$ cat src/rtl/serial_mag_comparator.sv
// Bit-serial unsigned magnitude comparator: one bit pair per accepted cycle, registered one-hot g/l/e with a done pulse.
// Build option: define SERIAL_MAG_COMPARATOR_LSB_FIRST_EN for LSB-first operand delivery (default is MSB first).
module serial_mag_comparator #(
    parameter int unsigned WIDTH = 8
) (
    input  logic clk_in,
    input  logic rst_n_in,
    input  logic start_in,
    input  logic bit_valid_in,
    input  logic a_bit_in,
    input  logic b_bit_in,
    output logic busy_out,
    output logic done_out,
    output logic g_out,
    output logic l_out,
    output logic e_out
);

    localparam int unsigned CNT_W = $clog2(WIDTH + 1);
    localparam logic [CNT_W-1:0] LAST_IDX = CNT_W'(WIDTH - 1);

    typedef enum logic [1:0] {
        IDLE    = 2'd0,
        COMPARE = 2'd1,
        DONE    = 2'd2
    } state_e;

    state_e           state_q;
    logic [CNT_W-1:0] cnt_q;
    logic             gt_q;
    logic             lt_q;
    logic             gt_d;
    logic             lt_d;
    logic             busy_q;
    logic             done_q;
    logic             g_q;
    logic             l_q;
    logic             e_q;

    // Decision update for the current bit pair; gt=lt=0 encodes "equal so far".
    always_comb begin
        gt_d = gt_q;
        lt_d = lt_q;
`ifdef SERIAL_MAG_COMPARATOR_LSB_FIRST_EN
        if (a_bit_in != b_bit_in) begin
            gt_d = a_bit_in;
            lt_d = b_bit_in;
        end
`else
        if (!gt_q && !lt_q && (a_bit_in != b_bit_in)) begin
            gt_d = a_bit_in;
            lt_d = b_bit_in;
        end
`endif
    end

    always_ff @(posedge clk_in) begin
        if (!rst_n_in) begin
            state_q <= IDLE;
            cnt_q   <= '0;
            gt_q    <= 1'b0;
            lt_q    <= 1'b0;
            busy_q  <= 1'b0;
            done_q  <= 1'b0;
            g_q     <= 1'b0;
            l_q     <= 1'b0;
            e_q     <= 1'b0;
        end else begin
            case (state_q)
                IDLE, DONE: begin
                    done_q <= 1'b0;
                    if (start_in) begin
                        state_q <= COMPARE;
                        busy_q  <= 1'b1;
                        cnt_q   <= '0;
                        gt_q    <= 1'b0;
                        lt_q    <= 1'b0;
                    end else begin
                        state_q <= IDLE;
                    end
                end
                COMPARE: begin
                    if (bit_valid_in) begin
                        gt_q  <= gt_d;
                        lt_q  <= lt_d;
                        cnt_q <= cnt_q + CNT_W'(1);
                        // Last pair: publish the decision including this pair.
                        if (cnt_q == LAST_IDX) begin
                            state_q <= DONE;
                            busy_q  <= 1'b0;
                            done_q  <= 1'b1;
                            g_q     <= gt_d;
                            l_q     <= lt_d;
                            e_q     <= !(gt_d || lt_d);
                        end
                    end
                end
                default: begin
                    state_q <= IDLE;
                    busy_q  <= 1'b0;
                    done_q  <= 1'b0;
                end
            endcase
        end
    end

    assign busy_out = busy_q;
    assign done_out = done_q;
    assign g_out    = g_q;
    assign l_out    = l_q;
    assign e_out    = e_q;

endmodule

$ cat config.mk
export PLATFORM = ihp-sg13g2
export DESIGN_NAME = serial_mag_comparator
export DESIGN_NICKNAME = d
export VERILOG_FILES = /design/src/rtl/serial_mag_comparator.sv
export SDC_FILE = /design/constraint.sdc
export NUM_CORES = 1
export LEC_CHECK = 0
export ABC_AREA = 1
export BUFFER_PORTS_ARGS = -buffer_cell sg13g2_buf_2
export CAP_MARGIN = 20
export CORE_AREA = 18 18 81 84
export CTS_CLUSTER_DIAMETER = 50
export DETAILED_ROUTE_END_ITERATION = 12
export DIE_AREA = 0 0 99 102
export RECOVER_POWER = 50
export SYNTH_ARGS = -nofsm -noshare
export SYNTH_HDL_FRONTEND = slang
export SYNTH_SLANG_ARGS = --single-unit
$ cat constraint.sdc
create_clock -name clk_in -period 1.75 [get_ports clk_in]
set_input_delay 0.175 -clock clk_in [delete_from_list [all_inputs] [get_ports clk_in]]
set_output_delay 0.175 -clock clk_in [all_outputs]
set_load 0.02 [all_outputs]
### Word-level counts from Yosys, hierarchy flattened

Cells that the tools add are included.

| cells by class | value |
|---|---|
| divide/modulo/power cells | 0 |
| bitwise logic cells | 0 |
| $lt $le $gt $ge | 0 |
| $mul | 0 |
| reductions and logical operators | 15 |
| equality and inequality tests | 7 |
| shifts and indexed selects | 0 |
| add/subtract/negate cells | 1 |
| muxes and demuxes | 18 |

Operators by type and width:

| cell | number |
|---|---|
| $mux W1 | 9 |
| $reduce_and A3 Y1 | 3 |
| $mux W4 | 2 |
| $pmux W4 S2 | 1 |
| $ne A2 B2 Y1 const B | 3 |
| $pmux W1 S2 | 3 |
| $reduce_and A2 Y1 | 3 |
| $add A4 B1 Y4 const B | 1 |
| $eq A4 B3 Y1 const B | 1 |
| $mux W2 | 2 |
| $pmux W2 S2 | 1 |
| $logic_not A1 Y1 | 3 |
| $eq A2 B1 Y1 const B | 1 |
| $eq A2 B2 Y1 const B | 1 |
| $logic_and A1 B1 Y1 | 2 |
| $logic_not A2 Y1 | 1 |
| $reduce_bool A2 Y1 | 1 |
| $reduce_or A2 Y1 | 1 |
| $logic_or A1 B1 Y1 | 1 |
| $ne A1 B1 Y1 | 1 |

| word-level totals | value |
|---|---|
| memories | 0 |
| ROM bits | 0 |
| latch bits | 0 |
| output and inout bits | 5 |
| logic and storage cells | 50 |
| bits in writable memories | 0 |
| register bits | 13 |

### Longest topological paths before layout

Gate-level depths: netlist of run 1.

| depth | value |
|---|---|
| depth after elaboration | 6 |
| gate-level depth with buffers | 8 |

### Worst setup path before layout of run 1

OpenSTA, ideal clock, no wires.

| timing | value |
|---|---|
| path kind | flip-flop to flip-flop |
| start point | register cnt_q[0] |
| end point | register g_q (netlist: g_out) |
| required time | 1.630 ns |
| cell stages (with the launch flop) | 7 |
| path buffers | 0 |
| data arrival time | 0.620 ns |
| path slack | 1.010 ns |
| cells stage by stage | dfrbpq_1 -> nand2_2 -> nor3_2 -> nand2_2 -> nand2b_1 -> nand2_1 -> nor2_1 |

| on the way | value |
|---|---|
| cells in the longest elaborated chain, start to end | 2 |

Ends and longest elaborated chain:

| item | line | RTL |
|---|---|---|
| start, declared | 29 | `logic [CNT_W-1:0] cnt_q;` |
| start signal, assigned | 86 | `cnt_q <= cnt_q + CNT_W'(1);` |
| $eq A4 B3 Y1 | 88 | `if (cnt_q == LAST_IDX) begin` |
| $reduce_and A3 Y1 (no source line) | n/a |  |
| end signal, assigned | 92 | `g_q <= gt_d;` |
| end, declared | 36 | `logic g_q;` |

Every way passes these cells.
A chain may end at the register's enable or synchronous reset.

### Final worst setup path of run 1

| timing | value |
|---|---|
| start point | register cnt_q[0] |
| end point | register l_q (netlist: l_out) |

| on the way | value |
|---|---|
| cells in the longest elaborated chain, start to end | 2 |

Ends and longest elaborated chain:

| item | line | RTL |
|---|---|---|
| $eq A4 B3 Y1 | 88 |  |
| $reduce_and A3 Y1 (no source line) | n/a |  |
| end signal, assigned | 93 | `l_q <= lt_d;` |
| end, declared | 37 | `logic l_q;` |

Every way passes these cells.

==> impl_metrics.toml, run 1 <==
[outcome]
outcome = "complete, no violations"

[routing]
metal2_length_microns = 931
drtIter0Drc = 55
wire_per_inst_microns = 16.4
postRouteAntennaNets = 0
wl_metal3_microns = 779
drc_errors = 0
wl_metal4_microns = 10
drt-total-wl_microns = 1720
via_per_inst = 4.87
drt_pass1_iterations = 4
vias = 511

[power_and_ir_drop]
total_power_mw = 0.540
powerDensity_nw_per_um2 = 396
p_comb_frac = 0.061
leakagePower_nw = 165
p_int_mw = 0.453
p_seq_frac = 0.758
ir_drop_uv = 2700
switching_share = 0.160
switching_power_mw = 0.0866
clockPowerShare = 0.181

[clock_network]
post-cts-setup-buffer-count = 0
cts.sinks = 13
clk_transition_reported_paths_ns = 0.08
tritoncts = "done"
hold_buffers = 0
cts_resized = 0
clk_path_buf_depth = 2
cts_buffers = 3
cts_htree_levels = 1
worstSkewPairLatency_ns = 0.18
cts_root_buffer = "buf_2"

[synthesis]
synth_xor_area_frac = 0
yosys.area.top_type_share = 0.540
postSynthRegisterBits = 13
yosysSeqAreaShare = 0.540
yosys-top-cells-area = "dfrbpq_1 54%, nand2_1 12%, a21oi_1 6.9%"
synth_cells = 79
synth_comb_area_leader = "simple AND/OR/NAND/NOR gates"
ys_warn_count = 1
yosysUniqueCellTypes = 16
syn_area_sq_um = 1180
synth_largest_area_cell = "dfrbpq_1"
synth_compound_area_frac = 0.100
synthSimpleGateAreaFrac = 0.297
synth_mux_area_frac = 0
synth.avg_cell_area_sq_um = 14.9

[grt]
grt_pass1_wl_microns = 3050
grt_max_degree = 9
globalRouteOverflowTotal = 0
grt_usage = 0.0277
grt_pass1_vias = 566
antenna_found_initial = 0

[job]
drv_cap = 0

[critical_path]
rrSetupSlack_ns = 0.74
critPathMaxStageDelay_ns = 0.26
crit_path_end_kind = "register"
cp.required_ns = 1.81
critical_path.most_common_cell = "nand2_2"
critPathBufInv = 0
crit_chain = "nand2_2 -> nor3_1 -> nand2_2 -> nand2b_1 -> nand2_1 -> nor2_1"
crit_type = "register to register"
path_delay_family = "simple AND/OR/NAND/NOR gates"
cp_slowest_cell = "nor3_1"
rr_startpoint = "cnt_q[0]$_SDFFE_PN0P_"
critPathMaxFanout = 5
worstPathArrival_ns = 1.07
worstSetupStartpointType = "register"
reg2reg_to = "l_out$_SDFFE_PN0P_"
reg2reg_depth = 6

[sta]
setup_tns_ns = 0
slew_headroom = 0.881
skew_ns = 0.00397
setup_viol = 0
tightest_slew_ns = 0.298
timing.fmax_ghz = 0.987
fin_crit_ns = 1.01
period_share = 0.579
fanout_violations = 0
rsz0062_at_grt = "false"
finalHoldViolations = 0
drv_slew = 0

[floorplan]
start_util = 0.294
rows = 17
taps = 0
die_x_microns = 99
die_area_sq_um = 10100
num_io_pins = 11
die_y_microns = 102
coreArea_sq_um = 4010

[cells_and_area]
diodes = 0
drive_gt1_frac = 0.114
syn2layout_area_growth_pct = 15.7
fillCellCount = 284
nets = 112

[hold_path]
hold_depth = 3
hold_path_class = "input pin to register"
hold_path_end = "lt_q$_SDFFE_PN0P_"
holdCritStartpoint = "rst_n_in"

[placement]
gp_congestion = 0.454
io_buffers = 10
dp_hpwl_microns = 1440
## sequential cells by signal (all words and copies together), names as in the netlist
name / count
done_out: 1
state_q: 2
cnt_q: 4
e_out: 1
l_out: 1
lt_q: 1
g_out: 1
busy_out: 1
gt_q: 1
## tightest hold or removal path, cell delays in order
cell and delay, ns:
buf_2 0.10, inv_4 0.04, a21oi_1 0.03
## how the worst max path moves through the flow
stage | from | to | slack (ns) | depth (start not counted)
after floorplan | cnt_q[0]$_SDFFE_PN0P_ | g_out$_SDFFE_PN0P_ | 1.01 | 6
after global placement | rst_n_in | cnt_q[3]$_SDFFE_PN0P_ | 0.89 | 5
after detailed placement | rst_n_in | cnt_q[3]$_SDFFE_PN0P_ | 0.84 | 5
after CTS | cnt_q[0]$_SDFFE_PN0P_ | l_out$_SDFFE_PN0P_ | 0.85 | 6
after global routing | state_q[0]$_SDFFE_PN0P_ | l_out$_SDFFE_PN0P_ | 0.62 | 8
final | cnt_q[0]$_SDFFE_PN0P_ | l_out$_SDFFE_PN0P_ | 0.74 | 6
## Yosys cell counts, drive strengths merged
master	instances
nand2	22
dfrbpq	13
inv	10
a21oi	9
nor2	7
nand2b	6
nand3	4
o21ai	4
nor3	2
nor2b	1
tiehi	1
## power groups by stage
stage / Sequential (mW) / Combinational, mW / Clock (mW)
6_report: 0.409 / 0.0330 / 0.0975
5_1_grt: 0.408 / 0.0393 / 0.117
2_1_floorplan: 0.419 / 0.0214 / 0
3_5_place_dp: 0.418 / 0.0344 / 0
4_1_cts: 0.408 / 0.0346 / 0.105
3_3_place_gp: 0.418 / 0.0340 / 0
## layout by cell type (no fill, tap or decap)
master,netlist,layout
nor2_1,6,7
dfrbpq_1,13,13
inv_1,7,9
inv_4,2,2
nand2_1,19,20
buf_2,0,8
o21ai_1,4,4
nor2b_1,1,1
a21oi_1,9,9
nand2b_1,6,6
nand3_1,4,4
nor3_1,1,2
nand2_2,3,2
buf_1,0,5
tiehi,1,13
## per-layer routing
layer / vias to the layer above / GRT usage / part of all wire
Metal1: 298 / - / -
Metal2: 209 / 0.0677 / 0.54
Metal3: 4 / 0.0453 / 0.45
Metal4: 0 / 0 / 0.0058
Metal5: - / 0 / 0
## metrics by stage
| step | worst slack (ns) | cells | hold slack, ns | area, sq um | util |
|---|---|---|---|---|---|
| 3_5_place_dp | 0.837 | 101 | 0.287 | 1360 | 0.338 |
| 2_1_floorplan | 1.01 | 91 | 0.254 | 1270 | - |
| 5_1_grt | 0.618 | 105 | 0.190 | 1360 | 0.340 |
| 6_report | 0.737 | 105 | 0.196 | 1360 | 0.340 |
| 4_1_cts | 0.854 | 105 | 0.192 | 1390 | 0.347 |
| 3_3_place_gp | 0.886 | 101 | 0.276 | 1360 | 0.338 |
## cells by family (layout without fill, tap and decap cells)
group           after synthesis  count (layout)
flops                        13              13
buf+inv                      10              24
simple gates                 42              42
compound gates               13              13
other cells                   1              13
## area by class of cell
class | count | area, sq um | share of cell area
Sequential cell | 13 | 637 | 0.467
Multi-Input combinational cell | 55 | 454 | 0.332
Tie cell | 13 | 94.3 | 0.0691
Timing Repair Buffer | 10 | 81.6 | 0.0598
Inverter | 10 | 65.3 | 0.0479
Clock buffer | 3 | 27.2 | 0.0199
Clock inverter | 1 | 5.44 | 0.00399
(Power assumes the default switching activity.)
==> run 2: changes to the inputs <==
==> constraint.sdc (replaced) <==
create_clock -name clk_in -period 1 [get_ports clk_in]
set_input_delay 0.1 -clock clk_in [delete_from_list [all_inputs] [get_ports clk_in]]
set_output_delay 0.1 -clock clk_in [all_outputs]
set_load 0.02 [all_outputs]
==> run 2 against run 1 <==
  * Worst hold slack lost 0.11 ns
  * Core utilization grew 0.77 points
  * Wire length shrank 1.9%
  * Combinational power grew 86%
  * Register-to-register slack lost 0.61 ns
  * Sequential power grew 75%
  * Maximum frequency grew 17%
  * Die area is the same
  * First-iteration DRC count shrank 56%
  * Critical path type unchanged
  * Largest cell class unchanged
==> impl_metrics.toml, run 2 (synthesis gave the netlist of run 1 again) <==
[outcome]
outcome = "complete, no violations"

[cells_and_area]
nets = 114
final_area_sq_um = 1400
most-common-layout-cells = "19 x nand2_1, 13 x dfrbpq_1, 13 x tiehi, 9 x a21oi_1"
largest_reg_flops = 4
top_regs = "cnt_q x4, state_q x2"
drive_gt1_frac = 0.150
diodes = 0
syn2layout_area_growth_pct = 18.3
layout_commonest_cell = "nand2_1"
regMostFlops = "cnt_q"

[grt]
grt_usage = 0.0264
antenna_found_initial = 0
grt_max_degree = 8
globalRouteOverflowTotal = 0
grt_pass1_vias = 550
grt_pass1_wl_microns = 2970

[sta]
fin_crit_ns = 0.868
slew_headroom = 0.928
fanout_violations = 0
setup_viol = 0
period_share = 0.868
setup_tns_ns = 0
skew_ns = 0.00301
drv_slew = 0
setup_slack_ns = 0.132
finalHoldViolations = 0
rsz0062_at_grt = "false"
tightest_slew_ns = 0.181
timing.fmax_ghz = 1.15

[power_and_ir_drop]
leakagePower_nw = 162
ir_drop_uv = 4960
powerDensity_nw_per_um2 = 678
total_power_mw = 0.946

[floorplan]
taps = 0
num_io_pins = 11
rows = 17
die_area_sq_um = 10100
coreArea_sq_um = 4010
die_x_microns = 99
die_y_microns = 102
start_util = 0.294

[critical_path]
crit_chain = "nand2_2 -> nor3_2 -> nand2_2 -> nand2b_1 -> nand2_1 -> nor2_1"
worstSetupStartpointType = "register"
reg2reg_depth = 6
rr_startpoint = "cnt_q[0]$_SDFFE_PN0P_"
crit_path_end_kind = "register"
worstPathArrival_ns = 0.92
rrSetupSlack_ns = 0.13
critical_path.most_common_cell = "nand2_2"
path_delay_family = "simple AND/OR/NAND/NOR gates"
crit_type = "register to register"
critPathBufInv = 0
cp_slowest_cell = "dfrbpq_1"
cp.required_ns = 1.05
reg2reg_to = "g_out$_SDFFE_PN0P_"
critPathMaxStageDelay_ns = 0.23
critPathMaxFanout = 5

[clock_network]
worstSkewPairLatency_ns = 0.17
cts.sinks = 13
tritoncts = "done"
cts_htree_levels = 1
clk_transition_reported_paths_ns = 0.07
cts_resized = 0
clk_path_buf_depth = 2
cts_buffers = 3
post-cts-setup-buffer-count = 0
cts_root_buffer = "buf_2"
hold_buffers = 0

[routing]
wl_metal4_microns = 0
drt_pass1_iterations = 2
drtIter0Drc = 24
via_per_inst = 4.79
vias = 513
drc_errors = 0
drt-total-wl_microns = 1690
postRouteAntennaNets = 0
wire_per_inst_microns = 15.8
top_layer = "Metal3"
metal2_length_microns = 816
wl_metal3_microns = 873

[placement]
place_area_sq_um = 1370
io_buffers = 10
pre_cts_ws_ns = 0.139
gp_congestion = 0.453
dp_hpwl_microns = 1390

[hold_path]
hold_path_end = "state_q[0]$_SDFFE_PN0P_"
holdCritStartpoint = "rst_n_in"
hold_path_class = "input pin to register"
hold_depth = 3

[job]
drv_cap = 0
[run 2: cell count changes in the layout (fill, tap and decap cells not counted)]
cell,previous run,this run
buf_1,5,7
inv_1,9,8
inv_2,0,1
nand2_1,20,19
nand2_2,2,3
nor2_1,7,6
nor2_2,0,1
nor3_1,2,1
nor3_2,0,1
[run 2: report_power, final]
part	internal, mW	switching, mW
combinational	0.0210	0.0405
clock	0.0634	0.105
sequential	0.710	0.00585
[run 2: worst max-delay path by stage]
stage,cells past startpoint,slack (ns),endpoint,startpoint
finish,6,0.13,g_out$_SDFFE_PN0P_,cnt_q[0]$_SDFFE_PN0P_
global route,6,0.005,g_out$_SDFFE_PN0P_,cnt_q[0]$_SDFFE_PN0P_
CTS,6,0.11,g_out$_SDFFE_PN0P_,cnt_q[0]$_SDFFE_PN0P_
detailed placement,6,0.14,g_out$_SDFFE_PN0P_,cnt_q[0]$_SDFFE_PN0P_
global placement,6,0.15,g_out$_SDFFE_PN0P_,cnt_q[0]$_SDFFE_PN0P_
floorplan,6,0.26,g_out$_SDFFE_PN0P_,cnt_q[0]$_SDFFE_PN0P_
[run 2: worst register-to-register path, delay by kind of cell (launching register included)]
family	cells	stage delay [ns]
and+or+nand+nor	6	0.53
DFF	1	0.23
[run 2: layout make-up]
cell class,instances,area (sq um)
sequential,13,637
multi-input combinational,55,468
clock inverter,1,5.44
fill,286,2610
timing repair buffer,12,96.2
tie,13,94.3
clock buffer,3,27.2
inverter,10,67.1
[run 2: per-stage QoR]
| stage | hold WS [ns] | util | cells |
|---|---|---|---|
| 2_1_floorplan | 0.179 | - | 91 |
| 3_3_place_gp | 0.273 | 0.342 | 103 |
| 3_5_place_dp | 0.275 | 0.342 | 103 |
| 4_1_cts | 0.0808 | 0.350 | 107 |
| 5_1_grt | 0.0689 | 0.348 | 107 |
| 6_report | 0.0865 | 0.348 | 107 |
[run 2: layer usage]
metal / global-route usage / vias up
Metal5: 0 / -
Metal4: 0 / 0
Metal3: 0.0513 / 0
Metal2: 0.0541 / 211
Metal1: - / 302
==> run 3: changes to the inputs <==
--- a/config.mk
+++ b/config.mk
@@ -6,12 +6,12 @@
 export NUM_CORES = 1
 export LEC_CHECK = 0
 export ABC_AREA = 1
-export BUFFER_PORTS_ARGS = -buffer_cell sg13g2_buf_2
 export CAP_MARGIN = 20
 export CORE_AREA = 18 18 81 84
 export CTS_CLUSTER_DIAMETER = 50
 export DETAILED_ROUTE_END_ITERATION = 12
 export DIE_AREA = 0 0 99 102
+export DONT_BUFFER_PORTS = 1
 export RECOVER_POWER = 50
 export SYNTH_ARGS = -nofsm -noshare
 export SYNTH_HDL_FRONTEND = slang
==> run 3 against run 2 <==
  * Wire length increased by 1.7%
  * Sequential cell count unchanged
  * Core utilization shrank 1.1 points
  * First-iteration DRC count is 38% higher
  * Via count is 3.3% lower
  * Critical endpoint is now l_out$_SDFFE_PN0P_
  * Highest routed layer is now Metal4
  * Critical path type unchanged
  * Design area shrank 3.1%
  * Count of clock-buffer cells in the layout unchanged
==> impl_metrics.toml, run 3 (synthesis gave the netlist of run 1 again) <==
[cells_and_area]
multi_input_area_sq_um = 464
diodes = 0
syn2layout_area_growth_pct = 14.6
seqCellArea_sq_um = 639
drive_gt1_frac = 0.110
fillCellCount = 270
layout_commonest_cell = "nand2_1"
nets = 107
utilization = 0.337
largest_reg_flops = 4
top_regs = "cnt_q x4, state_q x2"
regMostFlops = "cnt_q"
most-common-layout-cells = "20 x nand2_1, 13 x tiehi, 12 x dfrbpq_1, 9 x a21oi_1, 8 x inv_1"

[routing]
via_per_inst = 4.96
vias = 496
drt-total-wl_microns = 1720
drc_errors = 0
wire_per_inst_microns = 17.2
drt_pass1_iterations = 4
postRouteAntennaNets = 0
drtIter0Drc = 33

[grt]
globalRouteOverflowTotal = 0
antenna_found_initial = 0
grt_usage = 0.0271
grt_max_degree = 8
grt_pass1_wl_microns = 3010
grt_pass1_vias = 525

[critical_path]
worstSetupStartpointType = "register"
crit_path_end_kind = "register"
crit_type = "register to register"
cp.required_ns = 1.07
critPathMaxFanout = 5
worstPathArrival_ns = 0.97

[placement]
dp_hpwl_microns = 1350
gp_congestion = 0.456
io_buffers = 0

[floorplan]
die_x_microns = 99
coreArea_sq_um = 4010
taps = 0
start_util = 0.294
die_area_sq_um = 10100
num_io_pins = 11
rows = 17
die_y_microns = 102

[sta]
slew_headroom = 0.931
skew_ns = 0.000570
timing.fmax_ghz = 1.11
drv_slew = 0
period_share = 0.899
fanout_violations = 0
finalHoldViolations = 0
setup_tns_ns = 0
setup_viol = 0
hold_ws_ns = 0.0101
tightest_slew_ns = 0.174
rsz0062_at_grt = "false"
fin_crit_ns = 0.899

[clock_network]
cts_root_buffer = "buf_2"
clk_transition_reported_paths_ns = 0.07
cts.sinks = 13
clk_path_buf_depth = 2
worstSkewPairLatency_ns = 0.17
cts_htree_levels = 1
tritoncts = "done"
cts_buffers = 3

[hold_path]
hold_path_class = "input pin to register"

[outcome]
outcome = "complete, no violations"

[power_and_ir_drop]
powerDensity_nw_per_um2 = 694
ir_drop_uv = 6730
leakagePower_nw = 169

[job]
drv_cap = 0
-- run 3: cell types whose count changed in the layout (fill, tap and decap cells not counted) --
cell / before / now
buf_1: 7 / 3
buf_2: 8 / 3
dfrbpq_1: 13 / 12
dfrbpq_2: 0 / 1
dlygate4sd3_1: 0 / 2
nand2_1: 19 / 20
nand2_2: 3 / 2
-- run 3: where the power goes --
| group | switching (mW) | total (mW) | internal, mW |
|---|---|---|---|
| logic | 0.0326 | 0.0510 | 0.0185 |
| clock network | 0.104 | 0.167 | 0.0634 |
| registers | 0.00868 | 0.720 | 0.711 |
-- run 3: repair_timing --
item                       4_1_cts  5_1_grt
setup endpoints to repair        0        2
setup buffers                    0        2
gates resized for setup          0        1
hold endpoints to repair         2        1
hold buffers                     1        1
-- run 3: worst paths after layout --
kind	start	endpoint	slack, ns	depth (start not counted)
setup / recovery	cnt_q[0]$_SDFFE_PN0P_	l_out$_SDFFE_PN0P_	0.10	6
hold / removal	rst_n_in	e_out$_SDFFE_PN0P_	0.01	2
setup reg to reg	cnt_q[0]$_SDFFE_PN0P_	l_out$_SDFFE_PN0P_	0.10	6
hold reg to reg	cnt_q[2]$_SDFFE_PN0P_	cnt_q[2]$_SDFFE_PN0P_	0.30	2
-- run 3: stage by stage --
| step | power [mW] | std cells | setup WS, ns | instance area (sq um) |
|---|---|---|---|---|
| after floorplan | 0.770 | 91 | 0.260 | 1270 |
| after global placement | 0.779 | 92 | 0.179 | 1270 |
| after detailed placement | 0.779 | 92 | 0.131 | 1270 |
| after CTS | 0.944 | 97 | 0.102 | 1320 |
| after global routing | 0.973 | 100 | 0.00756 | 1350 |
| final | 0.938 | 100 | 0.101 | 1350 |
-- run 3: final cells by class --
type	count	area share
Inverter	10	0.0497
Clock buffer	3	0.0201
Timing Repair Buffer	5	0.0403
Multi-Input combinational cell	55	0.344
Tie cell	13	0.0698
Sequential cell	13	0.472
Clock inverter	1	0.00403
-- run 3: worst max-delay path, stage by stage (launching register included) --
cell      delay, ns
dfrbpq_2       0.22
nand2_2        0.09
nor3_2         0.18
nand2_2        0.12
buf_1          0.09
nor2_1         0.05
nor2_1         0.04
-- run 3: per-layer routing --
metal   up-vias  wire (microns)  global-route usage  share of wire
Metal1      290               -                   -              -
Metal2      202             850              0.0569           0.49
Metal3        4             860              0.0517           0.50
Metal4        0               7                   0         0.0041
Metal5        -               0                   0              0
